===== config.mk =====
export PLATFORM = asap7
export DESIGN_NAME = boot_load_sequencer
export DESIGN_NICKNAME = d
export VERILOG_FILES = /design/src/rtl/boot_load_sequencer.sv
export SDC_FILE = /design/constraint.sdc
export NUM_CORES = 1
export LEC_CHECK = 0
export BUFFER_PORTS_ARGS = -buffer_cell BUFx3_ASAP7_75t_R
export CAP_MARGIN = 0
export CORE_MARGIN = 1.2
export CORE_UTILIZATION = 50
export CORNER = BC
export CTS_BUF_LIST = BUFx8_ASAP7_75t_R BUFx16f_ASAP7_75t_R
export CTS_CLUSTER_SIZE = 25
export DETAILED_ROUTE_END_ITERATION = 6
export HOLD_SLACK_MARGIN = 6.0
export PLACE_DENSITY = 0.82
export SYNTH_ARGS = -nofsm -noshare
export SYNTH_HDL_FRONTEND = slang
export SYNTH_SLANG_ARGS = --single-unit

===== constraint.sdc =====
# times in ps, capacitances in fF
create_clock -name clk -period 314 [get_ports clk]
set_input_delay 47.1 -clock clk [delete_from_list [all_inputs] [get_ports clk]]
set_output_delay 47.1 -clock clk [all_outputs]
set_load 1 [all_outputs]

===== src/rtl/boot_load_sequencer.sv =====
// Boot load sequencer: holds the UART loader in reset, runs the program load, settles,
// then releases the CPU and hands it the program memory port. Watches for stalled loads.
module boot_load_sequencer #(
   parameter int DATA_WIDTH     = 32,
   parameter int ADDR_WIDTH     = 10,
   parameter int LDR_RST_CYCLES = 4,
   parameter int SETTLE_CYCLES  = 2,
   parameter int TIMEOUT_CYCLES = 1000000
) (
   input  logic                  clk,
   input  logic                  arst_n,
   input  logic                  reload_req,
   input  logic                  byte_strobe,
   input  logic                  ldr_inst_rdy,
   input  logic [ADDR_WIDTH-1:0] ldr_wr_addr,
   input  logic [DATA_WIDTH-1:0] ldr_wr_data,
   input  logic                  ldr_prog_rdy,
   input  logic [ADDR_WIDTH-1:0] cpu_fetch_addr,
   output logic                  mem_we,
   output logic [ADDR_WIDTH-1:0] mem_addr,
   output logic [DATA_WIDTH-1:0] mem_wdata,
   output logic                  ldr_rst_n,
   output logic                  cpu_rst_n,
   output logic                  timeout_err,
   output logic [ADDR_WIDTH-1:0] inst_count,
   output logic [2:0]            boot_state
);

   typedef enum logic [2:0] {
      LDR_RESET = 3'b000,
      LOAD      = 3'b001,
      SETTLE    = 3'b010,
      RUN       = 3'b011,
      ERROR     = 3'b100
   } state_e;

   localparam int CNT_MAX = (LDR_RST_CYCLES > SETTLE_CYCLES) ? LDR_RST_CYCLES : SETTLE_CYCLES;
   localparam int CW      = $clog2(CNT_MAX + 1);
   localparam int IW      = $clog2(TIMEOUT_CYCLES);

   localparam logic [CW-1:0] RST_LAST    = CW'(LDR_RST_CYCLES - 1);
   localparam logic [CW-1:0] SETTLE_LAST = CW'(SETTLE_CYCLES - 1);
   // The idle counter is one behind "cycles since last strobe", so the transition
   // fires on the edge where it would reach TIMEOUT_CYCLES-1.
   localparam logic [IW-1:0] IDLE_LAST   = IW'(TIMEOUT_CYCLES - 2);

   state_e                state_q, state_d;
   logic [CW-1:0]         cyc_cnt_q, cyc_cnt_d;
   logic [IW-1:0]         idle_cnt_q, idle_cnt_d;
   logic                  armed_q, armed_d;
   logic [ADDR_WIDTH-1:0] inst_count_q, inst_count_d;
   logic                  ldr_rst_n_q, ldr_rst_n_d;
   logic                  cpu_rst_n_q, cpu_rst_n_d;
   logic                  timeout_err_q, timeout_err_d;
   logic                  timeout_hit;

   assign timeout_hit = armed_q && !byte_strobe && (idle_cnt_q == IDLE_LAST);

   always_comb begin : next_state
      state_d = state_q;
      case (state_q)
         LDR_RESET: if (cyc_cnt_q == RST_LAST) state_d = LOAD;
         LOAD: begin
            if (ldr_prog_rdy)     state_d = SETTLE;
            else if (timeout_hit) state_d = ERROR;
         end
         SETTLE:    if (cyc_cnt_q == SETTLE_LAST) state_d = RUN;
         RUN,
         ERROR:     state_d = state_q;
         default:   state_d = LDR_RESET;
      endcase
      if (reload_req) state_d = LDR_RESET;
   end

   always_comb begin : counters
      cyc_cnt_d    = cyc_cnt_q;
      idle_cnt_d   = idle_cnt_q;
      armed_d      = armed_q;
      inst_count_d = inst_count_q;

      // A reload while already in LDR_RESET must also restart the count.
      if (state_d != state_q || reload_req)
         cyc_cnt_d = '0;
      else if (state_q == LDR_RESET || state_q == SETTLE)
         cyc_cnt_d = cyc_cnt_q + 1'b1;

      if (state_q == LOAD) begin
         if (ldr_inst_rdy) inst_count_d = inst_count_q + 1'b1;
         if (byte_strobe) begin
            armed_d    = 1'b1;
            idle_cnt_d = '0;
         end else if (armed_q) begin
            idle_cnt_d = idle_cnt_q + 1'b1;
         end
      end

      if (state_d == LDR_RESET) begin
         inst_count_d = '0;
         armed_d      = 1'b0;
         idle_cnt_d   = '0;
      end
   end

   always_comb begin : reset_outputs
      ldr_rst_n_d   = (state_d == LOAD) || (state_d == SETTLE) || (state_d == RUN);
      cpu_rst_n_d   = (state_d == RUN);
      timeout_err_d = (state_d == ERROR);
   end

   always_comb begin : mem_mux
      mem_we    = 1'b0;
      mem_addr  = cpu_fetch_addr;
      mem_wdata = '0;
      if (state_q == LOAD) begin
         mem_we    = ldr_inst_rdy;
         mem_addr  = ldr_wr_addr;
         mem_wdata = ldr_wr_data;
      end
   end

   always_ff @(posedge clk or negedge arst_n) begin
      if (!arst_n) begin
         state_q       <= LDR_RESET;
         cyc_cnt_q     <= '0;
         idle_cnt_q    <= '0;
         armed_q       <= 1'b0;
         inst_count_q  <= '0;
         ldr_rst_n_q   <= 1'b0;
         cpu_rst_n_q   <= 1'b0;
         timeout_err_q <= 1'b0;
      end else begin
         state_q       <= state_d;
         cyc_cnt_q     <= cyc_cnt_d;
         idle_cnt_q    <= idle_cnt_d;
         armed_q       <= armed_d;
         inst_count_q  <= inst_count_d;
         ldr_rst_n_q   <= ldr_rst_n_d;
         cpu_rst_n_q   <= cpu_rst_n_d;
         timeout_err_q <= timeout_err_d;
      end
   end

   assign ldr_rst_n   = ldr_rst_n_q;
   assign cpu_rst_n   = cpu_rst_n_q;
   assign timeout_err = timeout_err_q;
   assign inst_count  = inst_count_q;
   assign boot_state  = state_q;

endmodule


* Word-level counts from Yosys, hierarchy flattened
Cells that the tools add are included.
Widths: inputs -> output; s select.
** Cells by class
- Equal/unequal tests :: 12
- Add/subtract/negate cells :: 3
- Reductions and logical operators :: 18
- Muxes and demuxes :: 21
** Operator list (number)
- $mux 20 :: 4
- $mux 10 :: 4
- $mux 32 :: 1
- $mux 3 :: 7
- $add 20x1->20 const B :: 1
- $eq 20x20->1 const B :: 1
- $eq 3x2->1 const B :: 5
- $pmux 3 s4 :: 1
- $add 10x1->10 const B :: 1
- $eq 3x1->1 const B :: 3
- $reduce_bool 2->1 :: 4
- $eq 3x3->1 const B :: 2
- $logic_not 3->1 :: 2
- $reduce_and 2->1 :: 3
- $logic_or 1x1->1 :: 4
- $mux 1 :: 4
- $add 3x1->3 const B :: 1
- $ne 3x3->1 :: 1
- $reduce_bool 3->1 :: 1
- $logic_and 1x1->1 :: 2
- $reduce_or 2->1 :: 1
- $logic_not 1->1 :: 1
** Storage, ports and cells
- Output and inout bits :: 59
- Register bits after elaboration :: 40
- Input bits :: 58
- Word-level logic and storage cells :: 62

* Depth between registers and ports, before layout
Gate-level depths: netlist (run 1).
- Word-level depth :: 10
- Depth in mapped cells :: 8
- Depth with buffers taken out :: 5

* Least setup slack after synthesis (run 1)
Ideal clock, no wire load.
- Path kind :: reg2reg
- Start :: register idle_cnt_q[3]
- End :: register idle_cnt_q[11]
- Slack :: 81.3 ps
- Arrival time :: 217.9 ps
- Period minus slack after synthesis :: 232.7 ps
- Setup time :: 14.8 ps
- Stages on the path, launching flop included :: 7
- Required time :: 299.2 ps
- Path buffers :: 1
- Cells stage by stage :: DFFASRHQNx1 -> OR5x1 -> OR5x1 -> BUFx6f -> OR4x1 -> XOR2x2 -> AND3x2
** On the way
- Longest elaborated chain between the ends :: 9
- Elaborated cells between the ends (all ways) :: 15
- Classes of those cells :: 1 x add/sub; 1 x eq/ne; 8 x mux; 5 x reduce/logical
** RTL lines
- from (decl) :: RTL line 49 : logic [IW-1:0] idle_cnt_q, idle_cnt_d;
- from (signal assigned) :: RTL line 134 : idle_cnt_q <= idle_cnt_d;
- $eq 20x20->1 :: RTL line 57 : assign timeout_hit = armed_q && !byte_strobe && (idle_cnt_q == IDLE_LAST);
- $logic_and 1x1->1 :: RTL line 57
- $mux 3 :: RTL line 65 : else if (timeout_hit) state_d = ERROR;
- $mux 3 :: RTL line 64 : if (ldr_prog_rdy) state_d = SETTLE;
- $pmux 3 s4 :: RTL line 61 : case (state_q)
- $mux 3 :: RTL line 72 : if (reload_req) state_d = LDR_RESET;
- $logic_not 3->1 :: RTL line 97 : if (state_d == LDR_RESET) begin
- $reduce_bool 3->1 (no source line) or $reduce_bool 2->1 (tied branches)
- $reduce_and 2->1 (no source line)
Several ways; a longest one is shown, not always the timed one. The select of a mux whose other input is x is not followed.
A chain may end at the register's enable or synchronous reset.

* Worst setup path after layout (run 1)
- Start :: register state_q[2], in the netlist boot_state[2]
- End :: output mem_addr[3]
** On the way
- Longest elaborated chain between the ends :: 2
** RTL lines
- from (decl) :: RTL line 47 : state_e state_q, state_d;
- from (signal assigned) :: RTL line 132 : state_q <= state_d;
- $eq 3x1->1 :: RTL line 114 : if (state_q == LOAD) begin
- $mux 10 :: RTL line 114
- to (decl) :: RTL line 20 : output logic [ADDR_WIDTH-1:0] mem_addr,
Every way passes these cells.

==> impl_metrics.ini, run 1 <==
[yosys]
ys_seq_area_share_pct = 39.03
ys_types = 33
ys_ff_latch = 39
synth_xor_area_share_pct = 6.428
synth_cells = 285
synth_adder_area_share_pct = 0
avgSynthCellArea_um2 = 0.1329
ys.warnings.count = 1
yosys.area_share.simple_pct = 33.22
synth_compound_area_share_pct = 13.32
netlist_area_um2 = 37.88
synth_comb_area_leader = simple AND/OR/NAND/NOR gates

[critical_path]
crit_type = flip-flop to primary output
worstReg2RegStart = idle_cnt_q[3]
cp-end-kind = primary output
crit_path_max_fanout = 16
crit_buf_inv = 2
cp_cell_sequence = AND3x1 > BUFx6f > AND2x2 > AO21x1 > BUFx3
cpMaxStageDelayCell = DFFASRHQNx1
r2r_cells = 5
reg2reg_setup_slack_ps = 60
r2r-end = idle_cnt_q[14]
critical-path-max-stage-delay_ps = 64
cp-start-kind = flip-flop
crit_required_ps = 267
cp_top_family = simple AND/OR/NAND/NOR gates
crit_arrival_ps = 221

[clock_tree]
root_buffer = BUFx8
post_cts_resized = 0
hold_buffers = 0
cts_sinks = 39
cts_tree = built
cts_buffers = 5
cts.clk_slew.worst_paths_ps = 13
postCtsSetupRepairBufs = 0
cts_htree_levels = 2
clock_latency_ps = 37
cts_max_path_buffers = 2

[floorplanning]
num_io_pins = 117
core_area_um2 = 72.32
dieHeight_um = 11.10
die_area_um2 = 123.3
initial_core_util_pct = 52.38
num_rows = 31
die_w_um = 11.10

[sta]
max-slew-margin-rel_pct = 69.64
finalWorstSetupSlack_ps = 45.52
report.final.slew_viol_count = 0
finalSetupViolCount = 0
hold_viol_final = 0
finalCriticalPeriod_ps = 268.5
whs_ps = 15.36
worstMarginPinSlew_ps = 97.16
rsz0062_at_grt = no
skew_ps = 2.270
fin_crit_sh_pct = 85.50
setup_total_negative_slack_ps = 0
clock.fmax_ghz = 3.725

[routing]
drtPass1Iterations = 2
vias_per_cell = 6.415
ant_nets = 0
via_count = 3169
wl_per_cell_um = 1.808
drt-initial-drc-count = 86
drc_errors = 0
wl_um = 893

[placement]
dp_hpwl_um = 714.8
place.gp.congestion = 0.5218
dp_slack_ps = 66.03
postPlaceCellArea_um2 = 50.30
portBuffers = 116

[finish]
fill_cells = 409
nets = 489
drive_gt1_share_pct = 49.54
final_area_um2 = 51.48
area_delta_synth_final_pct = 35.91
antenna_cells = 0

[pwr]
power.leakage_nw = 29.40
irDropWorstVdd_mv = 2.676
pwr_density_cell_nw_per_um2 = 6944

[flow_run]
cap_violations = 0

[global_route]
grt_pass1_vias = 2797
grt_pass1_wl_um = 1389
grt_overflow = 0
grt_max_degree = 40
grt_use_total_pct = 8.597

[worst_hold_path]
hp-class = primary input to async pin

[status]
status = complete, no violations
## synth_stat cells
master	instances	area [um2]
TIEHIx1	1	0.04374
AND2x2	50	4.374
AO211x2	2	0.4666
AND3x1	19	1.662
INVx1	31	1.356
BUFx6f	1	0.1458
BUFx2	12	0.8748
BUFx3	3	0.2624
NOR3x1	1	0.1604
XNOR2x1	2	0.3499
AO22x1	2	0.2624
OR5x1	9	1.050
OA21x2	8	0.8165
AO31x2	1	0.2333
AND4x1	5	0.5103
BUFx4f	2	0.2333
NOR2x1	6	0.5249
AO21x1	15	1.312
OAI21x1	9	1.050
OR3x1	20	1.750
AND5x1	3	0.3499
NAND2x1	9	0.7873
XNOR2x2	5	0.8019
DFFASRHQNx1	39	14.78
OA31x2	2	0.4374
OR4x1	8	0.8165
AND4x2	1	0.1166
AND3x2	3	0.3062
AOI21x1	1	0.1166
OR2x2	2	0.1750
XOR2x2	8	1.283
OA211x2	3	0.3499
INVx2	2	0.1166
## routing by layer
layer	wire length [um]	vias to the layer above	global-route usage, %
M3	378	260	15.20
M6	0	0	0
M4	137	20	3.333
M7	0	-	0
M1	-	1213	-
M2	357	1676	21.66
M5	20	0	2.064
## kinds of logic after synthesis
kind of cell           Yosys count
AO/OA/AOI/OAI                   43
XOR/XNOR                        15
buffers and inverters           51
flip-flops                      39
other                            1
AND/OR/NAND/NOR                136
## placed cells by master, fill, tap and decap left out, types with 5 or more instances in the layout
master / instances
AND2x2: 50
AND3x1: 19
AND4x1: 5
AO21x1: 15
BUFx3: 118
BUFx8: 6
DFFASRHQNx1: 39
INVx1: 31
NAND2x1: 9
NOR2x1: 6
OA21x2: 8
OAI21x1: 9
OR3x1: 20
OR4x1: 8
OR5x1: 9
TIEHIx1: 39
XNOR2x2: 5
XOR2x2: 8
## final cells by class
class                           count  area (um2)  area share [%]
Multi-Input combinational cell    194       20.06           38.97
Tap cell                           62       1.808           3.512
Tie cell                           39       1.706           3.314
Clock inverter                      2      0.1312          0.2549
Sequential cell                    39       14.78           28.72
Inverter                           33       1.473           2.860
Timing Repair Buffer              119       10.47           20.33
Clock buffer                        6       1.050           2.039
## where the power goes
group	total [mW]	internal, mW	switching (mW)
clock network	0.155	0.0890	0.0661
logic	0.0925	0.0512	0.0413
registers	0.110	0.107	0.00307
total	0.358	0.247	0.110
## flip-flops by register name, indices dropped and copies added (netlist names)
signal and count:
boot_state 3, cyc_cnt_q 3, ldr_rst_n 1, inst_count 10, cpu_rst_n 1, armed_q 1
idle_cnt_q 20
## stage by stage
stage / instances / utilization [%] / power (mW)
5_1_grt: 494 / 71.19 / 0.3673
3_3_place_gp: 486 / 69.56 / 0.2047
3_5_place_dp: 486 / 69.56 / 0.2052
4_1_cts: 494 / 71.19 / 0.3587
6_report: 494 / 71.19 / 0.3575
2_1_floorplan: 323 / - / 0.1614
## how the worst max path moves through the flow
stage,startpoint,to,cells past startpoint
after floorplan,idle_cnt_q[3],idle_cnt_q[11],6
after global placement,idle_cnt_q[3],idle_cnt_q[14],5
after detailed placement,idle_cnt_q[3],idle_cnt_q[18],5
after CTS,boot_state[2],mem_addr[3],5
after global routing,boot_state[2],mem_addr[4],5
final,boot_state[2],mem_addr[3],5
No activity file was read; power rests on OpenSTA's default activity.
==> run 2: changes to the inputs <==
--- a/config.mk
+++ b/config.mk
@@ -14,4 +14,5 @@
 export CTS_CLUSTER_SIZE = 25
 export DETAILED_ROUTE_END_ITERATION = 6
+export GPL_TIMING_DRIVEN = 0
 export HOLD_SLACK_MARGIN = 6.0
 export PLACE_DENSITY = 0.82
==> constraint.sdc (replaced) <==
# times in ps, capacitances in fF
create_clock -name clk -period 314 [get_ports clk]
set_input_delay 47.1 -clock clk [delete_from_list [all_inputs] [get_ports clk]]
set_output_delay 47.1 -clock clk [all_outputs]
set_load 0.5 [all_outputs]
==> run 2 against run 1 <==
Effect of this change:
- total power fell by 0.97%
- sequential power barely moved
- cell count rose by 2.8%
- critical path depth rose by 3
- register-to-register slack improved by 8 ps
==> impl_metrics.ini, run 2 (synthesis results as in run 1) <==
[status]
status = complete, no violations

[routing]
via_count = 3150
vias_per_cell = 6.201
wl_um = 929
ant_nets = 0
drc_errors = 0
drtPass1Iterations = 3
drt-initial-drc-count = 93
wl_per_cell_um = 1.829

[floorplanning]
die_area_um2 = 123.3
core_area_um2 = 72.32
die_w_um = 11.10
num_rows = 31
initial_core_util_pct = 52.38
dieHeight_um = 11.10
num_io_pins = 117

[finish]
final_cell_mix = 119 x BUFx3, 50 x AND2x2, 39 x DFFASRHQNx1, 39 x TIEHIx1, 31 x INVx1
drive_gt1_share_pct = 51.12
largest_reg_flops = 20
area_delta_synth_final_pct = 38.88
nets = 504
antenna_cells = 0
regMostFlops = idle_cnt_q
layout_commonest_cell = BUFx3

[sta]
rsz0062_at_grt = no
hold_viol_final = 0
setup_total_negative_slack_ps = 0
whs_ps = 17.99
clock.fmax_ghz = 3.669
skew_ps = 2.025
max-slew-margin-rel_pct = 71.79
finalSetupViolCount = 0
finalCriticalPeriod_ps = 272.5
fin_crit_sh_pct = 86.80
worstMarginPinSlew_ps = 90.26
report.final.slew_viol_count = 0

[clock_tree]
cts_sinks = 39
hold_buffers = 0
cts_htree_levels = 2
postCtsSetupRepairBufs = 0
cts_max_path_buffers = 2
clock_latency_ps = 36
post_cts_resized = 0
cts_tree = built
cts.clk_slew.worst_paths_ps = 11
root_buffer = BUFx8
cts_buffers = 5

[critical_path]
crit_required_ps = 267
crit_path_max_fanout = 10
cp-start-kind = flip-flop
cp-end-kind = primary output
crit_arrival_ps = 225
crit_type = flip-flop to primary output

[placement]
place.gp.congestion = 0.5344
dp_hpwl_um = 759.5
portBuffers = 116

[pwr]
p_sw_share_pct = 29.96
irDropWorstVdd_mv = 2.174
intPower_mw = 0.2479
pwr_density_cell_nw_per_um2 = 6730
p_sw_mw = 0.1061
p_clk_share_pct = 42.3
combPwrFrac_pct = 26.8
seq_power_share_pct = 30.9
power.leakage_nw = 30.90

[global_route]
grt_use_total_pct = 9.134
grt_pass1_wl_um = 1446
grt_overflow = 0
grt_pass1_vias = 2891
grt_max_degree = 40

[worst_hold_path]
hp-class = primary input to async pin

[flow_run]
cap_violations = 0
[run 2: cell types whose count changed in the layout (fill, tap and decap cells not counted), sizes merged]
cell / before / now
INV: 35 / 34
BUF: 125 / 140
[run 2: cell type report]
type	count	area, um2
multi-input cells	194	20.06
fillers	398	19.71
flip-flops and latches	39	14.78
repair buffers	116	10.15
well taps	62	1.808
tie cells	39	1.706
plain buffers	18	1.516
inverters	33	1.473
clock buffers	6	1.050
clock inverters	1	0.05832
[run 2: final timing paths]
kind / start / to / slack, ps / cells past startpoint
min in group clk: reload_req / boot_state[2] / 18 / 2
worst min register to register: inst_count[6] / inst_count[7] / 51 / 2
max in group asynchronous: arst_n / idle_cnt_q[12] / 273 / 1
worst max register to register: idle_cnt_q[3] / idle_cnt_q[11] / 69 / 6
worst min-delay path: arst_n / cyc_cnt_q[2] / 18 / 1
worst max-delay path: boot_state[0] / mem_addr[6] / 41 / 8
[run 2: metrics by stage]
stage	power [mW]	cell area [um2]	util, %	worst slack (ps)	instances
after floorplan	0.1592	39.54	-	81.34	323
after detailed placement	0.2068	51.50	71.21	71.96	501
final	0.3541	52.60	72.74	41.45	508
after CTS	0.3545	52.60	72.74	41.87	508
after global placement	0.2060	51.50	71.21	73.32	501
after global routing	0.3643	52.60	72.74	32.88	508
[run 2: power groups by stage]
stage / combinational [mW] / sequential, mW / clock (mW)
after floorplan: 0.0477 / 0.112 / 0
after global placement: 0.0942 / 0.112 / 0
after detailed placement: 0.0950 / 0.112 / 0
after CTS: 0.0951 / 0.109 / 0.150
after global routing: 0.0997 / 0.110 / 0.155
final: 0.0948 / 0.109 / 0.150
[run 2: worst max-delay path: stages (launching register included)]
cell and delay (ps):
DFFASRHQNx1 38, BUFx3 22, INVx2 13, AND3x1 22
BUFx2 24, BUFx2 26, AND2x2 18, AO21x1 12
BUFx3 12
[run 2: metal layers]
layer | part of all wire (%) | vias up | global-route usage [%] | wire [um]
M1 | - | 1241 | - | -
M2 | 39 | 1686 | 21.71 | 366
M3 | 44 | 200 | 17.25 | 413
M4 | 14 | 23 | 3.431 | 129
M5 | 2.0 | 0 | 2.301 | 19
M6 | 0 | 0 | 0 | 0
M7 | 0 | - | 0 | 0
==> run 3: changes to the inputs <==
--- a/config.mk
+++ b/config.mk
@@ -6,5 +6,5 @@
 export NUM_CORES = 1
 export LEC_CHECK = 0
-export BUFFER_PORTS_ARGS = -buffer_cell BUFx3_ASAP7_75t_R
+export BUFFER_PORTS_ARGS = -buffer_cell BUFx4_ASAP7_75t_R
 export CAP_MARGIN = 0
 export CORE_MARGIN = 1.2
==> constraint.sdc (replaced) <==
# times in ps, capacitances in fF
create_clock -name clk -period 314 [get_ports clk]
set_input_delay 31.4 -clock clk [delete_from_list [all_inputs] [get_ports clk]]
set_output_delay 31.4 -clock clk [all_outputs]
set_load 0.5 [all_outputs]
==> run 3 against run 2 <==
Effect of this change:
- clock skew about the same
- sequential power barely moved
- worst setup slack better by 12 ps
- hold slack got worse by 15 ps
- register-to-register slack got worse by 3 ps
- combinational power rose by 7%
- flip-flop and latch count is the same
- critical path depth did not move
- non-clock buffer count stayed put
- cell count rose by 0.20%
==> impl_metrics.ini, run 3 (synthesis results as in run 1) <==
[status]
status = complete, no violations

[clock_tree]
postCtsSetupRepairBufs = 0
cts.clk_slew.worst_paths_ps = 12
hold_buffers = 0
cts_buffers = 5
post_cts_resized = 0
clock_latency_ps = 36
cts_max_path_buffers = 2
cts_htree_levels = 2
root_buffer = BUFx8
cts_tree = built
cts_sinks = 39

[global_route]
grt_overflow = 0
grt_use_total_pct = 9.205
grt_busiest_layer = M2
grt_util_m4_pct = 3.301
grt_pass1_wl_um = 1457
grt_max_degree = 40
grt_pass1_vias = 2931
use_m2_pct = 22.66
grtUsagem3_pct = 16.98

[finish]
regMostFlops = idle_cnt_q
area_delta_synth_final_pct = 43.76
layout_commonest_cell = BUFx4
largest_reg_flops = 20
final_cell_mix = 116 x BUFx4, 50 x AND2x2, 39 x DFFASRHQNx1, 39 x TIEHIx1, 32 x INVx1
instances_no_fill = 509
final_util_pct = 75.30
fill_cells = 410
antenna_cells = 0
drive_gt1_share_pct = 51.01
nets = 504

[sta]
fin_crit_sh_pct = 83.09
skew_ps = 1.989
clock.fmax_ghz = 3.833
hold_viol_final = 0
worstMarginPinSlew_ps = 76.83
max-slew-margin-rel_pct = 75.99
finalCriticalPeriod_ps = 260.9
report.final.slew_viol_count = 0
rsz0062_at_grt = no
setup_total_negative_slack_ps = 0
finalWorstSetupSlack_ps = 53.10
finalSetupViolCount = 0

[routing]
drt-initial-drc-count = 61
drc_errors = 0
vias_per_cell = 6.202
via_count = 3157
ant_nets = 0
m2_length_um = 381
m4_length_um = 133
wl_per_cell_um = 1.853
wl_um = 943
drtPass1Iterations = 2
wl_m3_um = 407

[pwr]
combPwrFrac_pct = 27.0
intPower_mw = 0.2690
total_power_mw = 0.3750
power.leakage_nw = 31.96
p_clk_share_pct = 43.8
p_sw_share_pct = 28.27
irDropWorstVdd_mv = 2.361
seq_power_share_pct = 29.2
pwr_density_cell_nw_per_um2 = 6887
p_sw_mw = 0.1060

[critical_path]
worstReg2RegStart = idle_cnt_q[3]
cp-start-kind = flip-flop
startpoint = boot_state[0]
crit_required_ps = 283
crit_path_max_fanout = 10
crit_arrival_ps = 230
cp-end-kind = primary output
crit_type = flip-flop to primary output

[flow_run]
cap_violations = 0

[floorplanning]
die_area_um2 = 123.3
die_w_um = 11.10
num_io_pins = 117
initial_core_util_pct = 52.38
core_area_um2 = 72.32
num_rows = 31
dieHeight_um = 11.10

[placement]
dp_slack_ps = 71.41
dp.cells = 501
place.gp.congestion = 0.5214
dp_hpwl_um = 770.4
portBuffers = 116

[worst_hold_path]
hp-class = primary input to async pin
## run 3: cell types whose count changed in the layout (fill, tap and decap cells not counted)
cell | before | now
BUFx3 | 119 | 3
INVx2 | 3 | 2
BUFx8 | 6 | 7
BUFx4 | 0 | 116
INVx1 | 31 | 32
## run 3: critical path: stages, from the launching register on
cell         delay [ps]
DFFASRHQNx1          39
BUFx3                22
INVx2                13
AND3x1               22
BUFx2                23
BUFx2                26
AND2x2               18
AO21x1               12
BUFx4                18
## run 3: stage by stage
stage	instance area, um2	hold WS (ps)
floorplan	39.54	14.50
global placement	53.19	45.89
detailed placement	53.19	46.32
CTS	54.46	7.308
global route	54.46	6.519
finish	54.46	2.552
## run 3: power by group through the flow
stage / Clock (mW) / Sequential, mW / Combinational [mW]
floorplan: 0 / 0.112 / 0.0477
global placement: 0 / 0.112 / 0.101
detailed placement: 0 / 0.112 / 0.102
CTS: 0.165 / 0.110 / 0.102
global route: 0.170 / 0.110 / 0.106
finish: 0.164 / 0.109 / 0.101
## run 3: metal layers
metal	share of wire (%)	vias up
M3	43	232
M2	40	1658
M4	14	25
M7	0	-
M5	2.2	0
M1	-	1242
M6	0	0
## run 3: worst paths after layout
| kind | slack [ps] | cells after the start | end |
|---|---|---|---|
| min in group clk | 7 | 2 | boot_state[2] |
| worst max register to register | 65 | 6 | idle_cnt_q[11] |
| worst min register to register | 52 | 2 | inst_count[7] |
| max in group asynchronous | 289 | 1 | idle_cnt_q[10] |
| worst min-delay path | 3 | 1 | cyc_cnt_q[0] |
| worst max-delay path | 53 | 8 | mem_addr[6] |
## run 3: cell type report
class	instances	area [um2]	share of cell area, %
Timing Repair Buffer	116	11.84	21.74
Tap cell	62	1.808	3.320
Sequential cell	39	14.78	27.15
Inverter	33	1.473	2.704
Clock inverter	1	0.04374	0.08032
Buffer	18	1.516	2.784
Multi-Input combinational cell	194	20.06	36.84
Clock buffer	7	1.225	2.249
Tie cell	39	1.706	3.133
